--- src/rtl/rt_pkg.sv ---
// Shared constants and segment-range helpers for the reduction-tree datapath.
// The carry-propagate adder uses them to split its carry chain into pipeline segments.
package rt_pkg;

  localparam int RT_W   = 32;
  localparam int RT_SEG = 8;

  function automatic int rt_nseg(input int w, input int seg);
    return w / seg;
  endfunction

  function automatic int rt_seg_lsb(input int k, input int seg);
    return k * seg;
  endfunction

  // The top segment also absorbs the two growth bits of sum + 2*carry.
  function automatic int rt_seg_width(input int k, input int nseg, input int seg);
    return (k == nseg - 1) ? seg + 2 : seg;
  endfunction

endpackage

--- src/rtl/rt_cpa_seg.sv ---
// One carry-propagate stage: adds one operand segment plus carry-in and
// registers the sum segment, carry-out and valid bit under a shared enable.
module rt_cpa_seg #(
  parameter int SW = 8
) (
  input  logic          clk,
  input  logic          rst,
  input  logic          en,
  input  logic          in_vld,
  input  logic [SW-1:0] a,
  input  logic [SW-1:0] b,
  input  logic          cin,
  output logic [SW-1:0] sum,
  output logic          cout,
  output logic          vld
);

  logic [SW:0] add;

  assign add = {1'b0, a} + {1'b0, b} + {{SW{1'b0}}, cin};

  always_ff @(posedge clk) begin
    if (rst) begin
      vld  <= 1'b0;
      cout <= 1'b0;
    end else if (en) begin
      vld  <= in_vld;
      cout <= add[SW];
    end
  end

  // Sum data carries no reset; it is qualified by vld downstream.
  always_ff @(posedge clk) begin
    if (en) sum <= add[SW-1:0];
  end

endmodule

--- src/rtl/rt_final_cpa.sv ---
// Pipelined final carry-propagate adder: result = sum_vec + 2*carry_vec,
// resolved SEG bits per stage with skewed operands and a global stall.
module rt_final_cpa
  import rt_pkg::*;
#(
  parameter int W   = RT_W,
  parameter int SEG = RT_SEG
) (
  input  logic         clk,
  input  logic         rst,
  input  logic         in_valid,
  output logic         in_ready,
  input  logic [W-1:0] sum_vec,
  input  logic [W-1:0] carry_vec,
  output logic         out_valid,
  input  logic         out_ready,
  output logic [W+1:0] result
);

  localparam int NSEG = rt_nseg(W, SEG);

  logic         en;
  logic [W+1:0] a_op;
  logic [W+1:0] b_op;
  logic [W+1:0] res_raw;

  assign en       = !out_valid || out_ready;
  assign in_ready = en;
  assign a_op     = {2'b00, sum_vec};
  assign b_op     = {1'b0, carry_vec, 1'b0};

  for (genvar k = 0; k < NSEG; k++) begin : g_st
    localparam int LSB = rt_seg_lsb(k, SEG);
    localparam int SW  = rt_seg_width(k, NSEG, SEG);
    localparam int UW  = W + 2 - LSB - SW;

    logic [SW-1:0] a_seg;
    logic [SW-1:0] b_seg;
    logic [SW-1:0] s;
    logic          cin;
    logic          vld_in;
    logic          cout;
    logic          vld;

    if (k == 0) begin : g_src
      assign a_seg  = a_op[SW-1:0];
      assign b_seg  = b_op[SW-1:0];
      assign cin    = 1'b0;
      assign vld_in = in_valid;
    end else begin : g_src
      assign a_seg  = g_st[k-1].g_fwd.a_q[SW-1:0];
      assign b_seg  = g_st[k-1].g_fwd.b_q[SW-1:0];
      assign cin    = g_st[k-1].cout;
      assign vld_in = g_st[k-1].vld;
    end

    rt_cpa_seg #(.SW(SW)) u_seg (
      .clk    (clk),
      .rst    (rst),
      .en     (en),
      .in_vld (vld_in),
      .a      (a_seg),
      .b      (b_seg),
      .cin    (cin),
      .sum    (s),
      .cout   (cout),
      .vld    (vld)
    );

    // Skew: operand bits above this segment move forward one stage per enable.
    if (UW > 0) begin : g_fwd
      logic [UW-1:0] a_q;
      logic [UW-1:0] b_q;
      if (k == 0) begin : g_ld
        always_ff @(posedge clk) begin
          if (en) begin
            a_q <= a_op[W+1:SW];
            b_q <= b_op[W+1:SW];
          end
        end
      end else begin : g_ld
        always_ff @(posedge clk) begin
          if (en) begin
            a_q <= g_st[k-1].g_fwd.a_q[UW+SW-1:SW];
            b_q <= g_st[k-1].g_fwd.b_q[UW+SW-1:SW];
          end
        end
      end
    end

    // Already-resolved lower result segments travel alongside.
    if (k > 0) begin : g_res
      logic [LSB-1:0] res_q;
      if (k == 1) begin : g_ld
        always_ff @(posedge clk) begin
          if (en) res_q <= g_st[0].s;
        end
      end else begin : g_ld
        always_ff @(posedge clk) begin
          if (en) res_q <= {g_st[k-1].s, g_st[k-1].g_res.res_q};
        end
      end
    end

    // The top carry-out is zero for any legal operand pair.
    if (k == NSEG - 1) begin : g_top
      always_ff @(posedge clk) begin
        if (!rst && vld) assert (!cout);
      end
    end
  end

  if (NSEG > 1) begin : g_out
    assign res_raw = {g_st[NSEG-1].s, g_st[NSEG-1].g_res.res_q};
  end else begin : g_out
    assign res_raw = g_st[0].s;
  end

  assign out_valid = g_st[NSEG-1].vld;
  assign result    = out_valid ? res_raw : '0;

endmodule

--- config.mk ---
export PLATFORM = asap7
export DESIGN_NAME = rt_final_cpa
export DESIGN_NICKNAME = d
export VERILOG_FILES = /design/src/rtl/rt_pkg.sv /design/src/rtl/rt_cpa_seg.sv /design/src/rtl/rt_final_cpa.sv
export SDC_FILE = /design/constraint.sdc
export NUM_CORES = 1
export LEC_CHECK = 0
export BUFFER_PORTS_ARGS = -buffer_cell BUFx2_ASAP7_75t_R
export CAP_MARGIN = 20
export CORE_AREA = 2.5 2.5 18 22.1
export CORNER = TC
export DETAILED_ROUTE_END_ITERATION = 10
export DIE_AREA = 0 0 20.5 24.6
export SLEW_MARGIN = 40
export SYNTH_ARGS = -nofsm -noshare
export SYNTH_HDL_FRONTEND = slang
export SYNTH_SLANG_ARGS = --single-unit
--- constraint.sdc ---
# times in ps, capacitances in fF
create_clock -name clk -period 356 [get_ports clk]
set_input_delay 0 -clock clk [delete_from_list [all_inputs] [get_ports clk]]
set_output_delay 0 -clock clk [all_outputs]
set_load 1 [all_outputs]
==> results of run 1 <==
## worst paths after layout
path                                              end
worst max register to register   g_st[1].u_seg.sum[7]
worst max-delay path             g_st[1].u_seg.sum[7]
worst min register to register   g_st[2].g_fwd.b_q[3]
worst min-delay path            g_st[0].g_fwd.a_q[21]
## cells in the mapped netlist (2+ instances only)
master	n	share of area, %
OA211x2	7	0.69
DFFHQNx1	188	46
BUFx3	17	1.3
OA22x2	5	0.62
OR2x2	4	0.30
NAND2x1	33	2.4
INVx1	34	1.3
OA21x2	34	2.9
FAx1	10	1.7
OA222x2	2	0.30
AND2x2	107	7.9
OAI21x1	4	0.39
OA221x2	4	0.79
AOI21x1	97	9.6
BUFx6f	3	0.37
OR3x1	5	0.37
AOI211x1	8	1.2
MAJx2	19	2.1
XNOR2x1	3	0.44
AO221x1	3	0.37
AO21x1	55	4.1
NOR2x1	83	6.1
BUFx2	30	1.8
AND3x1	4	0.30
XNOR2x2	26	3.5
XOR2x2	11	1.5
## per-layer routing
metal	wire length (µm)	global-route usage, %
M6	0	0
M3	964	9.37
M4	153	1.78
M2	981	12.5
M7	0	0
M5	99	1.80
## sequential cells by signal, summed over array words and instances, names as in the netlist
signal / flops
g_st.u_seg.vld: 4
g_st.g_res.res_q: 48
g_st.u_seg.sum: 34
g_st.g_fwd.a_q: 48
g_st.u_seg.cout: 3
g_st.g_fwd.b_q: 51
## area by class of cell
| class | count | share of cell area [%] |
|---|---|---|
| Tap cell | 142 | 2.69 |
| Multi-Input combinational cell | 533 | 37.5 |
| Clock inverter | 4 | 0.227 |
| Inverter | 35 | 1.07 |
| Sequential cell | 188 | 35.6 |
| Clock buffer | 28 | 3.82 |
| Timing Repair Buffer | 398 | 19.1 |
## cells by family (layout without fill, tap and decap cells)
group | after synthesis | count (layout) | share of synthesized area (%)
fa+ha+maj | 30 | 30 | 3.96
buf+inv | 85 | 465 | 4.78
xor+xnor | 40 | 40 | 5.46
simple gates | 239 | 239 | 17.8
flops | 188 | 188 | 46.4
compound gates | 224 | 224 | 21.6
## worst max-delay path, stage by stage (launching register included)
cell and delay, ps:
DFFHQNx1 49, INVx1 19, FAx1 24, INVx1 18
FAx1 28, INVx1 24, FAx1 27, MAJx2 38
OA221x2 34, AOI211x1 17, XNOR2x2 38, OA21x2 23
## timing repair
item,in CTS,in global routing
gates resized for setup,0,1
endpoints found under the hold margin,83,45
endpoints found under the setup margin,0,2
hold buffers,210,71
setup buffers,0,1
## layout by cell type, fill, tap and decap left out, types with 7 or more instances in the layout
| cell type | n |
|---|---|
| BUFx2 | 387 |
| DFFHQNx1 | 187 |
| AND2x2 | 107 |
| AOI21x1 | 97 |
| NOR2x1 | 83 |
| AO21x1 | 55 |
| OA21x2 | 34 |
| INVx1 | 33 |
| NAND2x1 | 33 |
| XNOR2x2 | 26 |
| MAJx2 | 19 |
| BUFx10 | 17 |
| XOR2x2 | 11 |
| FAx1 | 10 |
| BUFx3 | 9 |
| AOI211x1 | 8 |
| OA211x2 | 7 |
## power by group
part           internal [mW]  total (mW)  switching, mW
Combinational          0.194       0.306          0.112
Sequential             0.773       0.859         0.0856
Clock                  0.349       0.577          0.228
==> impl_metrics.py, run 1 <==
metrics = {
    "final_layout": {
        "utilization_pct": 52.1,
        "multi_input_area_um2": 57.8,
        "stdcell_area_um2": 154,
        "final_cells": 1328,
        "n_antenna_cell": 0,
        "finalNetCount": 1251,
        "drive_gt1_share_pct": 55.3,
        "regArea_um2": 54.8,
        "num-fill-cells": 1465,
        "area_growth_pct": 30.4,
    },
    "clock_tree": {
        "cts_buffers": 17,
        "ctsRootBufferMaster": "BUFx4",
        "cts_buffer_depth": 2,
        "cts.sinks": 188,
        "insertion_delay_ps": 86,
        "htreeDepth": 4,
        "cts.clk_slew.worst_paths_ps": 18,
        "cts_tree": "built",
    },
    "sta": {
        "slew_viol_final": 0,
        "timing.fmax_mhz": 2880,
        "hold_viol_final": 0,
        "finalCritPeriodShare_pct": 97.4,
        "setup_viol": 0,
        "fin_skew_ps": 6.76,
        "worstMarginPinSlew_ps": 169,
        "min_period_ps": 347,
        "postLayoutSetupSlackWorst_ps": 9.14,
        "rsz0062_at_grt": "true",
        "slew_headroom_pct": 47.1,
        "setup_tns_ps": 0,
        "whs_ps": 2.83,
    },
    "place": {
        "dp.cells": 1014,
        "gp_congestion": 0.511,
        "hpwl_mm": 1.42,
        "io_buffers": 103,
        "detailed_place.area_um2": 127,
        "dp_slack_ps": 15.9,
    },
    "logic_synthesis": {
        "synth_ff_type": "DFFHQNx1",
        "mappedNetlistNets": 884,
        "synth.distinct_cells": 36,
        "yosysWarnings": 1,
        "syn_inst": 806,
        "synth_seq_cells": 188,
        "netlist_area_um2": 118,
        "ys_seq_area_share_pct": 46.4,
        "postSynthAreaPerCell_um2": 0.147,
        "synthArstFlopShare_pct": 0,
    },
    "floorplan": {
        "dieArea_um2": 504,
        "row_count": 71,
        "fp.dieH_um": 24.6,
        "pin_count": 104,
        "die_w_um": 20.5,
        "core-area_um2": 296,
        "initial_core_util_pct": 39.9,
    },
    "global_route": {
        "grt_pass1_wl_mm": 3.48,
        "grt_pass1_vias": 7130,
        "grt_start_max_net_pins": 75,
        "grt.overflow.total": 0,
        "grt_usage_pct": 5.19,
    },
    "power": {
        "leakagePower_nw": 136,
        "p_per_area_nw_per_um2": 11300,
        "irDropWorstVdd_uv": 3580,
        "power_mw": 1.74,
    },
    "worst_setup_path": {
        "critPathRequiredTime_ps": 434,
        "worstReg2RegStart": "g_st[0].g_fwd.a_q[0]",
        "arrival_ps": 425,
        "startpoint": "g_st[0].g_fwd.a_q[0]",
        "startpoint_type": "flip-flop",
        "worstSetupPathType": "flip-flop to flip-flop",
        "ff2ff_path_depth": 11,
        "crit_fanout": 2,
        "end_kind": "flip-flop",
        "rrSetupSlack_ps": 9,
    },
    "route": {
        "viasPerCell": 5.77,
        "vias": 7656,
        "drc": 0,
        "drt_iter0_markers": 219,
        "wire_per_inst_um": 1.66,
        "drt_first_pass_iters": 4,
        "ant_nets": 0,
        "drt_wl_total_mm": 2.20,
    },
    "worst_hold_path": {
        "hold_class": "input pin to flip-flop",
        "min_from": "sum_vec[29]",
        "holdPathStages": 6,
    },
    "job": {
        "drv_cap": 0,
    },
    "status": {
        "run_status": "finished, final reports clean",
    },
}
Note: power is estimated with default switching activity, not from simulation.
==> run 2, diff against run 1 <==
--- a/config.mk
+++ b/config.mk
@@ -11,6 +11,7 @@
 export CORNER = TC
 export DETAILED_ROUTE_END_ITERATION = 10
 export DIE_AREA = 0 0 20.5 24.6
+export HOLD_SLACK_MARGIN = 10.0
 export SLEW_MARGIN = 40
 export SYNTH_ARGS = -nofsm -noshare
 export SYNTH_HDL_FRONTEND = slang
==> impl_metrics.py, run 2 (synthesis gave the netlist of run 1 again) <==
metrics = {
    "status": {
        "run_status": "finished, final reports clean",
    },
    "clock_tree": {
        "htreeDepth": 4,
        "cts.sinks": 188,
        "cts_buffers": 17,
        "cts_buffer_depth": 2,
        "insertion_delay_ps": 86,
        "cts_tree": "built",
        "ctsRootBufferMaster": "BUFx4",
        "cts.clk_slew.worst_paths_ps": 17,
    },
    "sta": {
        "worstMarginPinSlew_ps": 171,
        "setup_viol": 0,
        "rsz0062_at_grt": "true",
        "slew_viol_final": 0,
        "fin_skew_ps": 7.01,
        "setup_tns_ps": 0,
        "hold_viol_final": 0,
        "slew_headroom_pct": 46.5,
        "min_period_ps": 349,
        "timing.fmax_mhz": 2870,
        "finalCritPeriodShare_pct": 98.0,
    },
    "final_layout": {
        "num-fill-cells": 1470,
        "finalNetCount": 1273,
        "drive_gt1_share_pct": 56.1,
        "largest_reg_flops": 51,
        "stdcell_area_um2": 156,
        "area_growth_pct": 31.7,
        "final_common_cell": "BUFx2",
        "regArea_um2": 54.8,
        "mostFrequentLayoutCells": "BUFx2 (409), DFFHQNx1 (187), AND2x2 (107), AOI21x1 (97), NOR2x1 (83)",
        "multi_input_area_um2": 57.8,
        "top_register": "g_st.g_fwd.b_q",
        "largestRegisters": "g_st.g_fwd.b_q (51), g_st.g_fwd.a_q (48), g_st.g_res.res_q (48)",
        "n_antenna_cell": 0,
    },
    "worst_hold_path": {
        "hold_class": "input pin to flip-flop",
        "holdPathStages": 6,
        "min_from": "carry_vec[3]",
    },
    "place": {
        "io_buffers": 103,
        "detailed_place.area_um2": 127,
        "hpwl_mm": 1.42,
        "gp_congestion": 0.511,
    },
    "worst_setup_path": {
        "ff2ff_path_depth": 11,
        "startpoint_type": "flip-flop",
        "critPathRequiredTime_ps": 433,
        "crit_fanout": 2,
        "worstSetupPathType": "flip-flop to flip-flop",
        "worstReg2RegStart": "g_st[0].g_fwd.a_q[0]",
        "end_kind": "flip-flop",
        "startpoint": "g_st[0].g_fwd.a_q[0]",
        "arrival_ps": 426,
    },
    "floorplan": {
        "core-area_um2": 296,
        "dieArea_um2": 504,
        "row_count": 71,
        "pin_count": 104,
        "initial_core_util_pct": 39.9,
        "die_w_um": 20.5,
        "fp.dieH_um": 24.6,
    },
    "power": {
        "leakagePower_nw": 137,
        "irDropWorstVdd_uv": 3580,
        "p_per_area_nw_per_um2": 11200,
    },
    "route": {
        "drt_wl_total_mm": 2.20,
        "drt_first_pass_iters": 4,
        "drt_iter0_markers": 198,
        "wire_per_inst_um": 1.63,
        "vias": 7786,
        "drc": 0,
        "ant_nets": 0,
        "viasPerCell": 5.77,
    },
    "global_route": {
        "grt_start_max_net_pins": 75,
        "grt_pass1_wl_mm": 3.45,
        "grt_usage_pct": 5.15,
        "grt_pass1_vias": 7094,
        "grt.overflow.total": 0,
    },
    "job": {
        "drv_cap": 0,
    },
}
## run 2: cell count changes in the layout (fill, tap and decap cells not counted)
cell and change:
BUFx2 +22
## run 2: worst max-delay path, stage by stage (launching register included)
cell	delay (ps)
DFFHQNx1	49
INVx1	19
FAx1	24
INVx1	18
FAx1	27
INVx1	25
FAx1	27
MAJx2	38
OA221x2	34
AOI211x1	17
XNOR2x2	38
OA21x2	23
## run 2: repair_timing
action,CTS,global route
setup endpoints to repair,0,2
setup buffers,0,1
hold buffers,211,92
gates resized for setup,0,1
hold endpoints to repair,91,48
## run 2: layer usage
metal | part of all wire [%] | vias up | wire [µm] | global-route usage, %
M1 | - | 3399 | - | -
M2 | 44 | 4108 | 979 | 12.4
M3 | 45 | 213 | 993 | 9.30
M4 | 6.7 | 66 | 147 | 1.79
M5 | 3.7 | 0 | 82 | 1.72
M6 | 0 | 0 | 0 | 0
M7 | 0 | - | 0 | 0
## run 2: path summary, 6_finish.rpt
check                                                to  slack, ps
worst min-delay path               g_st[0].u_seg.sum[5]         11
worst max register to register     g_st[1].u_seg.sum[7]          7
worst min register to register  g_st[2].g_res.res_q[10]         47
worst max-delay path               g_st[1].u_seg.sum[7]          7
## run 2: area by class of cell
cell class,count,area share [%]
Multi-Input combinational cell,533,37.1
Tap cell,142,2.66
Inverter,35,1.06
Timing Repair Buffer,420,20.0
Clock buffer,28,3.78
Clock inverter,4,0.225
Sequential cell,188,35.2
## run 2: metrics by stage
step	std cells	util [%]	total power [mW]	setup WS (ps)	hold slack (ps)
3_5_place_dp	1014	43.0	1.13	15.9	18.4
6_report	1350	52.6	1.75	7.16	11.5
4_1_cts	1257	50.3	1.74	11.0	-18.8
2_1_floorplan	806	-	1.09	32.9	-5.29
3_3_place_gp	1014	43.0	1.13	18.9	18.8
5_1_grt	1350	52.6	1.80	-4.04	10.7
## run 2: power by group
group          internal (mW)  switching [mW]  total [mW]
sequential             0.773          0.0858       0.859
combinational          0.199           0.113       0.312
clock                  0.349           0.228       0.576
total                   1.32           0.426        1.75
==> run 3, diff against run 2 <==
--- a/config.mk
+++ b/config.mk
@@ -7,12 +7,14 @@
 export LEC_CHECK = 0
 export BUFFER_PORTS_ARGS = -buffer_cell BUFx2_ASAP7_75t_R
 export CAP_MARGIN = 20
-export CORE_AREA = 2.5 2.5 18 22.1
+export CORE_AREA = 2.5 2.5 18.9 23.2
 export CORNER = TC
 export DETAILED_ROUTE_END_ITERATION = 10
-export DIE_AREA = 0 0 20.5 24.6
+export DIE_AREA = 0 0 21.4 25.7
 export HOLD_SLACK_MARGIN = 10.0
 export SLEW_MARGIN = 40
 export SYNTH_ARGS = -nofsm -noshare
 export SYNTH_HDL_FRONTEND = slang
+export SYNTH_HIERARCHICAL = 1
+export SYNTH_MINIMUM_KEEP_SIZE = 0
 export SYNTH_SLANG_ARGS = --single-unit
==> impl_metrics.py, run 3 <==
metrics = {
    "sta": {
        "setup_tns_ps": 0,
        "timing.fmax_mhz": 3000,
        "hold_viol_final": 0,
        "slew_headroom_pct": 67.0,
        "whs_ps": 12.7,
        "setup_viol": 0,
        "fin_skew_ps": 6.65,
        "min_period_ps": 334,
        "slew_viol_final": 0,
        "worstMarginPinSlew_ps": 106,
        "finalCritPeriodShare_pct": 93.7,
        "rsz0062_at_grt": "false",
    },
    "power": {
        "irDropWorstVdd_uv": 5380,
        "leakagePower_nw": 148,
        "p_sw_mw": 0.474,
        "p_seq_share_pct": 43.9,
        "p_per_area_nw_per_um2": 10800,
        "p_comb_share_pct": 22.9,
        "p_int_mw": 1.36,
        "p_clk_share_pct": 33.2,
        "swShare_pct": 25.8,
    },
    "route": {
        "drt_first_pass_iters": 4,
        "viasPerCell": 5.93,
        "drt_iter0_markers": 237,
        "vias": 9325,
        "wire_per_inst_um": 1.62,
        "drc": 0,
        "wl_m4_um": 157,
        "drt_wl_total_mm": 2.54,
        "wl_m2_mm": 1.00,
        "ant_nets": 0,
        "dr_wl_m3_mm": 1.28,
    },
    "job": {
        "drv_cap": 0,
    },
    "global_route": {
        "grt_pass1_vias": 8505,
        "grt_usage_pct": 5.46,
        "grt_start_max_net_pins": 183,
        "grt.overflow.total": 0,
        "grt_pass1_wl_mm": 4.04,
    },
    "worst_setup_path": {
        "crit_fanout": 76,
        "startpoint_type": "flip-flop",
        "critPathRequiredTime_ps": 356,
        "arrival_ps": 334,
        "worstSetupPathType": "flip-flop to output pin",
        "end_kind": "output pin",
        "ff2ff_path_depth": 10,
        "rrSetupSlack_ps": 33,
        "worstReg2RegStart": "g_st[2].g_fwd.b_q[0]",
        "r2r-end": "g_st[3].u_seg/sum[6]",
    },
    "final_layout": {
        "mostFrequentLayoutCells": "BUFx2 (408), DFFHQNx1 (188), INVx1 (176), AND3x1 (134), AO21x1 (79)",
        "n_antenna_cell": 0,
        "area_growth_pct": 29.6,
        "largestRegisters": "g_st.g_fwd.b_q (51), g_st.g_fwd.a_q (48), g_st.g_res.res_q (48)",
        "final_common_cell": "BUFx2",
        "largest_reg_flops": 51,
        "top_register": "g_st.g_fwd.b_q",
        "drive_gt1_share_pct": 49.8,
        "finalNetCount": 1486,
    },
    "floorplan": {
        "dieArea_um2": 550,
        "die_w_um": 21.4,
        "fp.dieH_um": 25.7,
        "core-area_um2": 331,
        "row_count": 75,
        "initial_core_util_pct": 39.6,
        "pin_count": 104,
    },
    "clock_tree": {
        "ctsResizeCount": 0,
        "cts_tree": "built",
        "holdBufCountCts": 255,
        "cts.clk_slew.worst_paths_ps": 18,
        "ctsRootBufferMaster": "BUFx4",
        "cts_buffers": 17,
        "cts_setup_buffers": 0,
        "htreeDepth": 4,
        "cts_buffer_depth": 2,
        "cts.sinks": 188,
        "insertion_delay_ps": 88,
    },
    "worst_hold_path": {
        "holdPathStages": 6,
        "hold_path_end": "g_st[0].u_seg/sum[5]",
        "min_from": "sum_vec[4]",
        "hold_class": "input pin to flip-flop",
    },
    "place": {
        "hpwl_mm": 1.59,
        "io_buffers": 103,
        "gp_congestion": 0.506,
    },
    "logic_synthesis": {
        "syn_inst": 1026,
        "postSynthAreaPerCell_um2": 0.128,
        "netlist_area_um2": 131,
        "yosysWarnings": 36,
    },
    "status": {
        "run_status": "finished, final reports clean",
    },
}
[run 3: worst max-delay path by stage]
stage                          from                   end  slack [ps]  cells after the start
2_1_floorplan     g_st[3].u_seg/vld  g_st[3].u_seg/sum[8]          41                      9
3_3_place_gp   g_st[2].g_fwd.b_q[0]  g_st[3].u_seg/sum[6]          34                     10
3_5_place_dp   g_st[2].g_fwd.b_q[0]  g_st[3].u_seg/sum[6]          32                     10
4_1_cts           g_st[3].u_seg/vld            result[15]          23                      4
5_1_grt           g_st[3].u_seg/vld            result[15]          14                      5
6_report          g_st[3].u_seg/vld            result[16]          22                      5
[run 3: cell type report]
cell class | instances | area [µm²]
fillers | 1710 | 161
multi-input cells | 596 | 62.5
flip-flops and latches | 188 | 54.8
repair buffers | 419 | 32.4
inverters | 181 | 8.03
clock buffers | 24 | 5.74
well taps | 150 | 4.37
clock inverters | 8 | 1.72
tie cells | 7 | 0.306
[run 3: metal layers]
layer / part of all wire [%] / up-vias / GRT usage, %
M1: - / 4047 / -
M6: 0 / 0 / 0
M5: 4.2 / 0 / 2.01
M2: 39 / 4914 / 11.6
M7: 0 / - / 0
M3: 50 / 273 / 11.0
M4: 6.2 / 91 / 1.94
[run 3: critical path: stages (launching register included)]
cell      delay [ps]
DFFHQNx1          66
INVx4             13
BUFx8             36
BUFx24            45
AND2x2            38
BUFx2             20
[run 3: metrics by stage]
stage          std cells  area, µm²  power [mW]  util, %  setup WS, ps
2_1_floorplan       1032        131        1.14        -          41.0
4_1_cts             1520        165        1.83     49.7          22.8
3_5_place_dp        1233        139        1.18     41.8          32.1
6_report            1573        170        1.83     51.3          22.4
3_3_place_gp        1233        138        1.17     41.8          33.9
5_1_grt             1573        170        1.89     51.3          14.3
[run 3: power by group through the flow]
stage	registers, mW	logic, mW	clock network (mW)
6_report	0.804	0.420	0.609
2_1_floorplan	0.821	0.314	0
4_1_cts	0.805	0.408	0.619
5_1_grt	0.809	0.445	0.638
3_3_place_gp	0.826	0.349	0
3_5_place_dp	0.826	0.351	0
